File: src/rtl/bcd_updown_counter.sv
// Multi-digit synchronous up/down BCD counter with enable, clear, load,
// wrap/saturate mode and a cascade terminal-count output.
module bcd_updown_counter #(
    parameter int unsigned DIGITS   = 2,
    parameter bit          SATURATE = 1'b0
) (
    input  logic                  clk,
    input  logic                  rst,
    input  logic                  en,
    input  logic                  up,
    input  logic                  clr,
    input  logic                  load,
    input  logic [4*DIGITS-1:0]   d,
    output logic [4*DIGITS-1:0]   q,
    output logic                  tc,
    output logic                  zero
);

    localparam int unsigned W = 4 * DIGITS;

    logic         all9;
    logic         all0;
    logic         hold;
    logic         carry;
    logic [W-1:0] step_q;
    logic [W-1:0] load_q;

    always_comb begin
        all9 = 1'b1;
        all0 = 1'b1;
        for (int unsigned i = 0; i < DIGITS; i++) begin
            if (q[4*i +: 4] != 4'd9) all9 = 1'b0;
            if (q[4*i +: 4] != 4'd0) all0 = 1'b0;
        end
    end

    assign zero = all0;
    assign tc   = en & ((up & all9) | (~up & all0));
    assign hold = SATURATE & (up ? all9 : all0);

    // Every digit is clamped to 9 before stepping, so invalid codes recover in one step.
    always_comb begin
        step_q = '0;
        load_q = '0;
        carry  = 1'b1;
        for (int unsigned i = 0; i < DIGITS; i++) begin
            logic [3:0] s;
            logic [3:0] ld;
            s  = (q[4*i +: 4] > 4'd9) ? 4'd9 : q[4*i +: 4];
            ld = (d[4*i +: 4] > 4'd9) ? 4'd9 : d[4*i +: 4];
            load_q[4*i +: 4] = ld;
            if (up) begin
                step_q[4*i +: 4] = carry ? ((s == 4'd9) ? 4'd0 : s + 4'd1) : s;
                carry = carry & (s == 4'd9);
            end else begin
                step_q[4*i +: 4] = carry ? ((s == 4'd0) ? 4'd9 : s - 4'd1) : s;
                carry = carry & (s == 4'd0);
            end
        end
    end

    always_ff @(posedge clk or negedge rst) begin
        if (!rst) begin
            q <= '0;
        end else if (clr) begin
            q <= '0;
        end else if (load) begin
            q <= load_q;
        end else if (en && !hold) begin
            q <= step_q;
        end
    end

endmodule

File: config.mk
export PLATFORM = asap7
export DESIGN_NAME = bcd_updown_counter
export DESIGN_NICKNAME = d
export VERILOG_FILES = /design/src/rtl/bcd_updown_counter.sv
export SDC_FILE = /design/constraint.sdc
export NUM_CORES = 1
export LEC_CHECK = 0
export ABC_CLOCK_PERIOD_IN_PS = 245
export BUFFER_PORTS_ARGS = -buffer_cell BUFx2_ASAP7_75t_R
export CAP_MARGIN = 10
export CORE_MARGIN = 2
export CORE_UTILIZATION = 25
export CORNER = BC
export DETAILED_ROUTE_END_ITERATION = 8
export GPL_ROUTABILITY_DRIVEN = 0
export GPL_TIMING_DRIVEN = 0
export HOLD_SLACK_MARGIN = 2.0
export PLACE_DENSITY = 0.41
export REMOVE_ABC_BUFFERS = 1
export SYNTH_ARGS = -nofsm -noshare
export SYNTH_HDL_FRONTEND = slang
export SYNTH_SLANG_ARGS = --single-unit
File: constraint.sdc
# times in ps, capacitances in fF
create_clock -name clk -period 245 [get_ports clk]
set_input_delay 36.75 -clock clk [delete_from_list [all_inputs] [get_ports clk]]
set_output_delay 36.75 -clock clk [all_outputs]
set_load 5 [all_outputs]
== Word-level counts from Yosys, hierarchy flattened ==
Index checks and enable logic that the tools add are counted.

* Flip-flop bits (word level): 8
* Latch bits: 0
* Bits in writable memories: 0
* Memory bits (read-only): 0
* Input port bits: 14
* Logic and storage cells: 43
* Memories kept: 0

* Add/subtract/negate cells: 4
* $mul: 0
* Divide/modulo/power cells: 0
* Magnitude comparators: 4
* Equality and inequality tests: 4
* Shift-type cells: 0
* Mux-type cells: 20
* Bitwise logic cells: 5
* Reductions and logical operators: 5

{| class="wikitable"
|+ Operator list
! kind !! number
|-
| $mux W4 || 12
|-
| $mux W8 || 3
|-
| $gt A4 B4 Y1 const B || 4
|-
| $add A4 B1 Y4 const B || 2
|-
| $eq A4 B4 Y1 const B || 2
|-
| $logic_not A4 Y1 || 2
|-
| $ne A4 B4 Y1 const B || 2
|-
| $reduce_bool A4 Y1 || 2
|-
| $sub A4 B1 Y4 const B || 2
|-
| $mux W1 || 5
|-
| $and A1 B1 Y1 || 3
|-
| $reduce_bool A3 Y1 || 1
|-
| $not A1 Y1 || 1
|-
| $or A1 B1 Y1 || 1
|}

== Longest topological paths before layout ==
Gate-level depths: netlist (run 1).

* Word-level depth: 9
* Depth in mapped cells: 6

== Worst setup path before layout (run 1) ==
Ideal clock, no wire load.

* Kind: reg-to-output
* Start point: reg q[7]
* End point: out tc
* Data arrival time: 168.1 ps
* Path slack: 40.2 ps
* Stages on the path, launching flop included: 6
* Buffers on the path: 1
* Cell sequence: DFFASRHQNx1 BUFx2 AND4x1 AND3x1 AND2x2 OA21x2

* Word-level cells in the longest chain between the ends: 5

{| class="wikitable"
|+ Ends and longest elaborated chain
! what !! line !! RTL
|-
| start, declared || 14 || <nowiki>output logic [4*DIGITS-1:0] q,</nowiki>
|-
| start signal, assigned || 68 || <nowiki>q <= load_q;</nowiki>
|-
| start signal, assigned || 70 || <nowiki>q <= step_q;</nowiki>
|-
| $reduce_bool A4 Y1 || 33 || <nowiki>if (q[4*i +: 4] != 4'd0) all0 = 1'b0;</nowiki>
|-
| $mux W1 || 33 ||
|-
| named net zero || 16 || <nowiki>output logic zero</nowiki>
|-
| $and A1 B1 Y1 || 38 || <nowiki>assign tc = en & ((up & all9) | (~up & all0));</nowiki>
|-
| $or A1 B1 Y1 || 38 ||
|-
| $and A1 B1 Y1 || 38 ||
|-
| end, declared || 15 || <nowiki>output logic tc,</nowiki>
|}

The timed path passes the listed nets, and every way through them passes these cells.

== Worst setup path in the final report (run 1) ==
* Start point: reg q[4]
* End point: out tc

* Word-level cells in the longest chain between the ends: 5

{| class="wikitable"
|+ Ends and longest elaborated chain
! what !! line
|-
| $ne A4 B4 Y1 or $reduce_bool A4 Y1 (tied branches) || 32, 33
|-
| $mux W1, on equally long branches || 32, 33
|-
| $and A1 B1 Y1 || 38
|-
| $or A1 B1 Y1 * || 38
|-
| $and A1 B1 Y1 * || 38
|}

Every way passes the cells marked *; elsewhere a longest branch is shown, timed or not.

==> results of run 1 <==
-- timing repair --
action,in CTS,in global routing
setup buffers,3,8
endpoints found under the setup margin,1,1
endpoints found under the hold margin,0,0
-- cell families (layout without fill, tap and decap cells) --
kind of cell	count (synthesis)	in the layout	share of synthesized area, %
buffers and inverters	29	56	12.7
XOR/XNOR	3	3	3.32
AO/OA/AOI/OAI	36	36	28.8
flip-flops	8	8	20.9
AND/OR/NAND/NOR	52	52	33.9
other	1	8	0.302
-- through the flow --
| stage | instance area (sq um) | total power, mW | std cells | utilization (%) | worst slack (ps) |
|---|---|---|---|---|---|
| 3_5_place_dp | 17.1 | 0.147 | 203 | 31.2 | 29.6 |
| 3_3_place_gp | 17.1 | 0.147 | 203 | 31.2 | 29.7 |
| 4_1_cts | 17.6 | 0.182 | 209 | 32.1 | 0.481 |
| 2_1_floorplan | 13.8 | 0.123 | 126 | - | 35.7 |
| 5_1_grt | 18.3 | 0.196 | 217 | 33.5 | 0.809 |
| 6_report | 18.3 | 0.189 | 217 | 33.5 | 4.90 |
-- metal layers --
metal | share of wire, % | global-route usage [%] | wire length, microns | vias up
M2 | 40 | 7.49 | 165 | 752
M4 | 11 | 2.35 | 44 | 11
M3 | 47 | 6.83 | 191 | 69
M5 | 2.2 | 0.392 | 9 | 0
M1 | - | - | - | 531
M6 | 0 | 0 | 0 | 0
M7 | 0 | 0 | 0 | -
-- worst max-delay path, delay by kind of cell, from the launching register on --
| family | cells | cell delay (ps) |
|---|---|---|
| AND/OR/NAND/NOR | 3 | 72 |
| AO/OA/AOI/OAI | 1 | 14 |
| flip-flops | 1 | 67 |
| buffers and inverters | 1 | 19 |
-- final cells by class --
| cell class | instances | share of cell area, % |
|---|---|---|
| multi-input cells | 91 | 52.2 |
| flip-flops and latches | 8 | 16.5 |
| repair buffers | 34 | 14.7 |
| well taps | 54 | 8.59 |
| inverters | 19 | 4.85 |
| tie cells | 8 | 1.91 |
| clock buffers | 3 | 1.19 |
-- final timing paths --
path	endpoint	slack, ps	depth (start not counted)
setup / recovery	tc	5	5
hold / removal	q[6]$_DFFE_PN0P_	6	1
setup reg to reg	q[5]$_DFFE_PN0P_	47	5
hold reg to reg	q[7]$_DFFE_PN0P_	72	3
max in group asynchronous	q[5]$_DFFE_PN0P_	229	1
min in group clk	q[3]$_DFFE_PN0P_	31	2
-- where the power goes --
group	total [mW]	internal, mW	switching, mW
sequential	0.0465	0.0388	0.00767
combinational	0.110	0.0528	0.0568
clock	0.0330	0.0164	0.0166
-- synth_stat cells (all sizes together), types with 3 or more instances --
cell type	number
OR3	13
DFFASRHQN	8
OA21	7
INV	19
AOI21	3
BUF	10
AND3	9
AND2	8
OA211	4
AO21	9
NAND2	4
OR4	3
AO32	3
AND4	8
==> flow_results.org, run 1 <==
** Flow run
- The tool flagged a number of max-cap violations equal to 0.

** Cells and area
- Largest registers ranked by flip-flop count :: q: 8 flops
- Most common library cell in the layout ignoring fill and taps :: BUFx2
- Share of layout cells above drive strength 1 :: 42.9%
- Area occupied by multi-input gates :: 9.56 sq um
- Count of antenna diodes in the layout :: 0
- Max reg flops :: 8
- After filler insertion, the fill cell instance count of the layout stands at 313.
- Area growth from synthesis to final layout :: 26.6%
- Final layout net count :: 179
- The sequential cells in the finished layout cover a total of 3.03 sq um.
- Register ranked first by flip-flop count :: q
- In the layout the commonest cells are BUFx2, INVx1, OR3x1.

** Detailed routing
- Wire length after detailed routing :: 410 microns
- For this block, the via count after detailed routing is 1363.
- The first TritonRoute pass finished after 2 iterations.
- After detailed routing, the number of vias per cell comes to 6.28.
- Post-DR wirelength/cell :: 1.89 microns
- The first routing iteration left 21 violations.
- Post-route antenna net violation count :: 0
- Total DRC errors in the routed layout :: 0

** GRT
- Entering global routing, the biggest net connects 16 pins.
- Global-route wire length before repair :: 618 microns
- Total global-route track usage :: 3.51%
- After global routing the overflow that remains totals 0.
- The number of global-route vias before repair was 1209.

** Setup path
- The critical path starts at q[4]$_DFFE_PN0P_.
- Top fanout value on the critical path :: 11
- The largest individual stage delay along the critical path comes from the cell DFFASRHQNx1.
- The critical path goes through AND4x1 -> AND3x1 -> AND2x2 -> OA21x2 -> BUFx2.
- The startpoint identified for the worst register-to-register timing path is q[2]$_DFFE_PN0P_.
- Start-to-end type of the worst setup path :: reg -> out
- Highest cell delay on the worst timing path :: 67 ps
- At the worst endpoint, the required time is 208 ps.
- STA classifies the critical path startpoint as a flip-flop.
- Kind of end point of the critical path :: output pin
- Arrival time worst endpoint :: 203 ps

** Timing
- Achievable clock frequency :: 4160 MHz
- The count of final hold-check violations came to 0.
- At the pin with the least slew margin, the transition time is 69.7 ps.
- After layout, the minimum clock period comes to 240 ps.
- Final total negative setup slack :: 0 ps
- Max Slew Vio Count :: 0
- Slew headroom :: 78.2%
- Setup repair after global routing left no endpoint under its margin.
- Final setup fails :: 0
- Tightest hold margin :: 5.91 ps
- Clock Skew :: 1.42 ps
- In the finished design, the share of the clock period the worst path needs comes to 98.0%.

** Yosys
- Cell type contributing the most total cell area after synthesis :: DFFASRHQNx1
- For this run, the number of Yosys warnings is 1.
- Sequential cell area fraction in the yosys report :: 20.9%
- Counting flops and latches in the post-synthesis netlist gives 8.
- Proportion of synthesized flip-flops having asynchronous set or reset :: 100%
- Among all flip-flop cells after synthesis, the most frequent one is DFFASRHQNx1.
- Portion of synthesized cell area occupied by the leading cell type :: 20.9%
- In the synthesized netlist, the number of instances is 129.
- Cells taking the most area after synthesis :: DFFASRHQNx1, OR3x1, AND4x1
- Averaged over all synthesized cells, the footprint is 0.112 sq um.
- Summing every instance area after synthesis gives 14.5 sq um.
- After synthesis, the netlist uses 35 different library cells.

** Place
- Detailed placer's ending HPWL :: 311 microns
- Number of buffers added on ports :: 23

** Clocking
- No sink is reached through more buffers than the 2 on the longest clock path.
- TritonCTS built the clock tree.
- Clk root buf :: BUFx2
- Number of clock sinks :: 8
- CTS built an H-tree with a depth of 1.
- Clock latency on the worst-skew pair :: 28 ps
- Number of buffers created by CTS :: 3
- Clock transition at the registers of the reported paths :: 11 ps
- Hold repair after CTS inserted 0 buffers.
- Once the clock tree was built, the resizer swapped 0 gates to a different size.

** Floorplanning
- In this run the standard cell core region covers 54.7 sq um.
- The initial utilization of the core area, before any placement, comes to 26.5%.
- The floorplan has 27 rows.
- Number of placed I/O pins :: 24
- Full die area :: 135 sq um
- Vert. Die Dim :: 11.6 microns
- DIE WIDTH :: 11.6 microns

** Worst hold path
- Min-Delay Path Class :: in -> async

** Power and ir drop
- Worst ir drop on vdd :: 1240 uV
- In this run the static leakage power is 10.5 nW.
- In this run the power density over the cells is 10300 nW/um^2.

** Outcome
- The run finished with clean final reports.
Power figures use the tool's default switching activity.
==> inputs of run 2 (changes only) <==
--- a/config.mk
+++ b/config.mk
@@ -8,7 +8,7 @@
 export ABC_CLOCK_PERIOD_IN_PS = 245
 export BUFFER_PORTS_ARGS = -buffer_cell BUFx2_ASAP7_75t_R
 export CAP_MARGIN = 10
-export CORE_MARGIN = 2
+export CORE_MARGIN = 1.5
 export CORE_UTILIZATION = 25
 export CORNER = BC
 export DETAILED_ROUTE_END_ITERATION = 8
==> flow_results.org, run 2 (synthesis gave the netlist of run 1 again) <==
** GRT
- The number of global-route vias before repair came to 1255 (was 1209).
- The final global-route overflow total is 0 (unchanged).
- Largest net degree at the start of global routing :: 16 (unchanged)
- The wire length of the first global-routing pass was 632 microns (was 618 microns).
- The overall global routing resource usage is 4.40% (was 3.51%).

** Detailed routing
- The number of optimization iterations in the first detailed-route pass came to 2 (unchanged).
- The wire length per cell was 1.86 microns (was 1.89 microns).
- The number of nets with antenna violations after routing is 0 (unchanged).
- The via total after detailed routing was 1377 (was 1363).
- Total DRC errors in the routed layout :: 0 (unchanged)
- The DRC violation total after the first TritonRoute iteration was 29 (was 21).
- Wire length after detailed routing :: 404 microns (was 410 microns)
- Via/cell ratio :: 6.35 (was 6.28)

** Setup path
- The top cell family by delay on the critical path was flip-flops (was simple AND/OR/NAND/NOR gates).
- Start-to-end type of the worst setup path :: reg -> out (unchanged)
- Sequence of cells on the critical path: OR4x1 -> INVx1 -> AND5x1 -> OA21x2 -> BUFx2 (was AND4x1 -> AND3x1 -> AND2x2 -> OA21x2 -> BUFx2).
- Worst setup SP type :: flip-flop (unchanged)
- The highest-delay cell along the critical path was DFFASRHQNx1 (unchanged).
- The data required time of the critical path is 208 ps (about the same).
- Highest cell delay on the worst timing path :: 67 ps (about the same)
- Combined buffer and inverter count along the critical path :: 2 (was 1)
- The element type at the critical path end is an output pin (unchanged).
- Arrival time worst endpoint :: 201 ps (was 203 ps)
- Top fanout value on the critical path :: 10 (was 11)

** Clocking
- The clock sink count is 8 (unchanged).
- CTS-repair resized insts :: 0 (unchanged)
- Clk root buf :: BUFx2 (unchanged)
- The count of hold buffers inserted by post-cts repair came to 0 (unchanged).
- The maximum count of clock buffers along a single path was 2 (unchanged).
- The later-pin clock latency in the skew report was 27 ps (was 28 ps).
- Clock transition at the registers of the reported paths :: 11 ps (about the same)
- The clock tree from TritonCTS is built (unchanged).
- The level count of the clock H-tree was 1 (unchanged).
- Number of buffers created by CTS :: 3 (unchanged)

** Power and ir drop
- The maximum vdd ir drop came to 1710 uV (was 1240 uV).
- Power per cell area :: 10400 nW/um^2 (was 10300 nW/um^2)
- The static leakage is 10.5 nW (about the same).

** Worst hold path
- The class of the tightest hold or removal check is in -> async (unchanged).

** Timing
- The count of final hold-check violations came to 0 (unchanged).
- The least setup slack across all paths after layout came to 7.54 ps (was 4.90 ps).
- Achievable clock frequency :: 4210 MHz (was 4160 MHz)
- The max-slew violation total from the final report was 0 (unchanged).
- The slew of the pin with the lowest slew margin was 66.6 ps (was 69.7 ps).
- The sum of negative setup slack is 0 ps (unchanged).
- RSZ-0062 raised after global routing :: false (unchanged)
- Slew headroom :: 79.2% (was 78.2%)
- Tightest hold margin :: 6.02 ps (was 5.91 ps)
- Final critical path time including I/O delays and setup :: 237 ps (was 240 ps)
- Final setup fails :: 0 (unchanged)
- Clock Skew :: 1.05 ps (was 1.42 ps)
- Part of the cycle the worst path needs :: 96.9% (was 98.0%)

** Cells and area
- Register ranked first by flip-flop count :: q (unchanged)
- The ratio of cells with drive above 1 in the final layout came to 42.9% (unchanged).
- The number of fillers in the final layout was 320 (was 313).
- Largest registers ranked by flip-flop count :: q: 8 flops (unchanged)
- Count of antenna diodes in the layout :: 0 (unchanged)
- Most common library cell in the layout ignoring fill and taps :: BUFx2 (unchanged)
- Final layout net count :: 179 (unchanged)
- The utilization after layout was 33.4% (was 33.5%).
- Most used cells in the layout excluding fill and tap cells :: BUFx2, INVx1, OR3x1 (unchanged)
- Area growth from synthesis to final layout :: 27.0% (was 26.6%)
- Max reg flops :: 8 (unchanged)

** Floorplanning
- The area of the core region is 55.1 sq um (was 54.7 sq um).
- The overall die height was 10.6 microns (was 11.6 microns).
- Number of placed I/O pins :: 24 (unchanged)
- Full die area :: 113 sq um (was 135 sq um)
- The initial core utilization was 26.3% (was 26.5%).
- DIE WIDTH :: 10.6 microns (was 11.6 microns)
- Core Rows :: 27 (unchanged)

** Place
- The worst slack at placement is 29.1 ps (was 29.6 ps).
- Number of buffers added on ports :: 23 (unchanged)
- Detailed placer's ending HPWL :: 303 microns (was 311 microns)

** Flow run
- The number of maximum-capacitance constraint violations came to 0 (unchanged).

** Outcome
- Run status: complete, no violations (unchanged).
## run 2: cell count changes in the layout (fill, tap and decap cells not counted)
cell    previous run  this run
BUFx3             10         9
BUFx6f             1         2
## run 2: layout make-up
cell class	instances	area, sq um	share of cell area (%)
multi-input combinational	91	9.56	52.0
sequential	8	3.03	16.5
timing repair buffer	34	2.76	15.0
tap	54	1.57	8.56
inverter	19	0.889	4.84
tie	8	0.350	1.90
clock buffer	3	0.219	1.19
## run 2: worst paths after layout
kind | to | from | depth (start not counted) | slack [ps]
worst max-delay path | tc | q[3]$_DFFE_PN0P_ | 5 | 8
worst min-delay path | q[6]$_DFFE_PN0P_ | rst | 1 | 6
worst max register to register | q[5]$_DFFE_PN0P_ | q[2]$_DFFE_PN0P_ | 5 | 46
worst min register to register | q[7]$_DFFE_PN0P_ | q[7]$_DFFE_PN0P_ | 3 | 73
max in group asynchronous | q[3]$_DFFE_PN0P_ | rst | 1 | 228
min in group clk | q[3]$_DFFE_PN0P_ | d[3] | 2 | 31
## run 2: layer usage
layer	track usage [%]	vias up	routed length, microns
M7	0	-	0
M4	1.80	8	31
M1	-	531	-
M6	0	0	0
M5	0.671	0	8
M3	8.85	73	197
M2	9.91	765	167
## run 2: power breakdown
part / switching (mW) / leakage, nW / internal [mW] / total [mW]
clock: 0.0158 / 0.130 / 0.0164 / 0.0322
sequential: 0.00618 / 0.860 / 0.0388 / 0.0450
combinational: 0.0591 / 9.54 / 0.0544 / 0.113
## run 2: metrics by stage
step                      instances  cell area (sq um)  total power, mW
after floorplan                 126               13.8            0.123
after global placement          203               17.1            0.147
after detailed placement        203               17.1            0.147
after CTS                       209               17.6            0.182
after global routing            217               18.4            0.199
final                           217               18.4            0.191
## run 2: worst register-to-register path, delay by kind of cell, from the launching register on
kind            cells  stage delay [ps]
compound gates      2               39
flops               1               66
simple gates        3               80
## run 2: timing repair
action,CTS,global route
cloned,0,0
setup endpoints to repair,1,1
setup buffers,3,8
==> inputs of run 3 (changes only) <==
--- a/config.mk
+++ b/config.mk
@@ -9,13 +9,13 @@
 export BUFFER_PORTS_ARGS = -buffer_cell BUFx2_ASAP7_75t_R
 export CAP_MARGIN = 10
 export CORE_MARGIN = 1.5
-export CORE_UTILIZATION = 25
+export CORE_UTILIZATION = 40
 export CORNER = BC
 export DETAILED_ROUTE_END_ITERATION = 8
 export GPL_ROUTABILITY_DRIVEN = 0
 export GPL_TIMING_DRIVEN = 0
 export HOLD_SLACK_MARGIN = 2.0
-export PLACE_DENSITY = 0.41
+export PLACE_DENSITY = 0.59
 export REMOVE_ABC_BUFFERS = 1
 export SYNTH_ARGS = -nofsm -noshare
 export SYNTH_HDL_FRONTEND = slang
==> constraint.sdc (replaced) <==
# times in ps, capacitances in fF
create_clock -name clk -period 245 [get_ports clk]
set_input_delay 49 -clock clk [delete_from_list [all_inputs] [get_ports clk]]
set_output_delay 49 -clock clk [all_outputs]
set_load 5 [all_outputs]
==> flow_results.org, run 3 (synthesis gave the netlist of run 1 again) <==
** Setup path
- Worst setup SP type :: flip-flop (unchanged)
- Arrival time worst endpoint :: 189 ps (was 201 ps)
- The data required time of the critical path is 196 ps (was 208 ps).
- Kind of end point of the critical path :: output pin (unchanged)
- The type of the worst setup path is reg -> out (unchanged).
- Top fanout value on the critical path :: 7 (was 10)

** Worst hold path
- Min-Delay Path Class :: in -> async (unchanged)

** Detailed routing
- The DRC violation total after the first TritonRoute iteration is 41 (was 29).
- The via density per instance is 6.66 (was 6.35).
- Wire length after detailed routing :: 374 microns (was 404 microns)
- The via total after detailed routing came to 1365 (was 1377).
- Wire length on M4 :: 28 microns (was 31 microns)
- The wire length the detailed router placed on M2 is 135 microns (was 167 microns).
- Total DRC errors in the routed layout :: 0 (unchanged)
- The uppermost metal layer occupied by signal nets is M5 (unchanged).
- The wire length per cell came to 1.82 microns (was 1.86 microns).
- First-pass DRT Iterations :: 4 (was 2)
- Post-route antenna net violation count :: 0 (unchanged)
- Routed wire length on M3 :: 196 microns (was 197 microns)

** Cells and area
- The register ranked first by flip-flop count is q (unchanged).
- The number of fillers in the final layout was 223 (was 320).
- Area occupied by multi-input gates :: 9.56 sq um (unchanged)
- The net total in the final layout came to 179 (unchanged).
- Largest registers ranked by flip-flop count :: q: 8 flops (unchanged)
- Sequential cell area :: 3.03 sq um (unchanged)
- Count of antenna diodes in the layout :: 0 (unchanged)
- Most used cells in the layout excluding fill and tap cells :: BUFx2, INVx1, OR3x1 (unchanged)
- The utilization after layout is 52.9% (was 33.4%).
- Most common library cell in the layout ignoring fill and taps :: BUFx2 (unchanged)
- The ratio of cells with drive above 1 in the final layout was 42.9% (unchanged).
- Area growth from synthesis to final layout :: 24.2% (was 27.0%)
- The number of flip-flops in the largest register is 8 (unchanged).

** Floorplanning
- The initial core utilization was 42.6% (was 26.3%).
- The die area was 81.3 sq um (was 113 sq um).
- DIE WIDTH :: 9.02 microns (was 10.6 microns)
- Vert. Die Dim :: 9.02 microns (was 10.6 microns)
- Area of the placeable core :: 34.0 sq um (was 55.1 sq um)
- Number of placed I/O pins :: 24 (unchanged)
- Core Rows :: 21 (was 27)

** Clocking
- CTS tree :: built (unchanged)
- Number of clock sinks :: 8 (unchanged)
- Clock latency on the worst-skew pair :: 27 ps (about the same)
- The total of cells resized after clock tree synthesis was 0 (unchanged).
- The master cell of the clock root buffer is BUFx2 (unchanged).
- The level count of the clock H-tree came to 1 (unchanged).
- Number of buffers created by CTS :: 3 (unchanged)
- The count of hold buffers inserted by post-cts repair is 0 (unchanged).
- The maximum count of clock buffers along a single path came to 2 (unchanged).
- The clock edge transition at the registers on the reported setup and hold paths came to 11 ps (about the same).

** Timing
- The minimum clock period is 238 ps (was 237 ps).
- Final total negative setup slack :: 0 ps (unchanged)
- Clock Skew :: 1.12 ps (was 1.05 ps)
- Worst Max-Slew Pin Slew :: 44.9 ps (was 66.6 ps)
- The setup-violating endpoint count in the final report is 0 (unchanged).
- Part of the cycle the worst path needs :: 97.1% (was 96.9%)
- RSZ-0062 raised after global routing :: false (unchanged)
- The maximum frequency from static timing analysis is 4200 MHz (was 4210 MHz).
- Slew headroom :: 86.0% (was 79.2%)
- Final hold viol count :: 0 (unchanged)
- The max-slew violation total from the final report came to 0 (unchanged).

** GRT
- Global-route wire length before repair :: 601 microns (was 632 microns)
- The overall global routing resource usage came to 5.74% (was 4.40%).
- The number of global-route vias before repair was 1281 (was 1255).
- Largest net degree at the start of global routing :: 16 (unchanged)
- Overflow left after global routing :: 0 (unchanged)

** Place
- The sum of net half-perimeters after detailed placement came to 270 microns (was 303 microns).
- The number of buffers inserted by port buffering came to 23 (unchanged).

** Power and ir drop
- Post-route total power :: 188 uW (was 191 uW)
- Worst ir drop on vdd :: 2660 uV (was 1710 uV)
- The power density over cell area is 10500 nW/um^2 (was 10400 nW/um^2).
- Lkg Pwr :: 10.5 nW (about the same)

** Outcome
- Run status: complete, no violations (unchanged).

** Flow run
- The number of maximum-capacitance constraint violations is 0 (unchanged).
## run 3: stage by stage
| step | cells | hold WS (ps) | area, sq um | setup slack, ps |
|---|---|---|---|---|
| global placement | 191 | 54.1 | 16.7 | 20.1 |
| global route | 205 | 17.7 | 18.0 | 1.22 |
| CTS | 205 | 18.5 | 18.0 | 7.18 |
| detailed placement | 191 | 54.2 | 16.7 | 18.5 |
| floorplan | 126 | 32.1 | 13.8 | 23.5 |
| finish | 205 | 18.2 | 18.0 | 7.12 |
## run 3: area by class of cell
class                   instances  share of cell area (%)
clock buffers                   3                    1.22
well taps                      42                    6.81
multi-input cells              91                    53.2
tie cells                       8                    1.95
inverters                      19                    4.95
flip-flops and latches          8                    16.9
repair buffers                 34                    15.0
## run 3: power breakdown
part	internal, mW	leakage (nW)	switching, mW
Combinational	0.0530	9.49	0.0603
Sequential	0.0388	0.860	0.00440
Clock	0.0163	0.130	0.0153
## run 3: timing repair
action | 4_1_cts | 5_1_grt
endpoints found under the hold margin | 0 | 0
endpoints found under the setup margin | 1 | 0
setup buffers | 11 | 0
## run 3: worst max-delay path: stages, from the launching register on
cell and delay [ps]:
DFFASRHQNx1 55, AND4x1 34, AND3x1 22, AND2x2 16, OA21x2 14, BUFx2 19
## run 3: path summary, 6_finish.rpt
path                                  start          endpoint  slack, ps  cells past startpoint
max                        q[6]$_DFFE_PN0P_                tc          7                      5
min                                     rst  q[5]$_DFFE_PN0P_         18                      1
max reg2reg                q[7]$_DFFE_PN0P_  q[5]$_DFFE_PN0P_         56                      6
min reg2reg                q[4]$_DFFE_PN0P_  q[4]$_DFFE_PN0P_         70                      3
max in group asynchronous               rst  q[2]$_DFFE_PN0P_        215                      1
min in group clk                       d[7]  q[7]$_DFFE_PN0P_         44                      3
## run 3: routing by layer
metal | up-vias | GRT usage, %
M4 | 10 | 1.81
M2 | 757 | 11.6
M3 | 67 | 12.9
M1 | 531 | -
M6 | 0 | 0
M7 | - | 0
M5 | 0 | 1.34
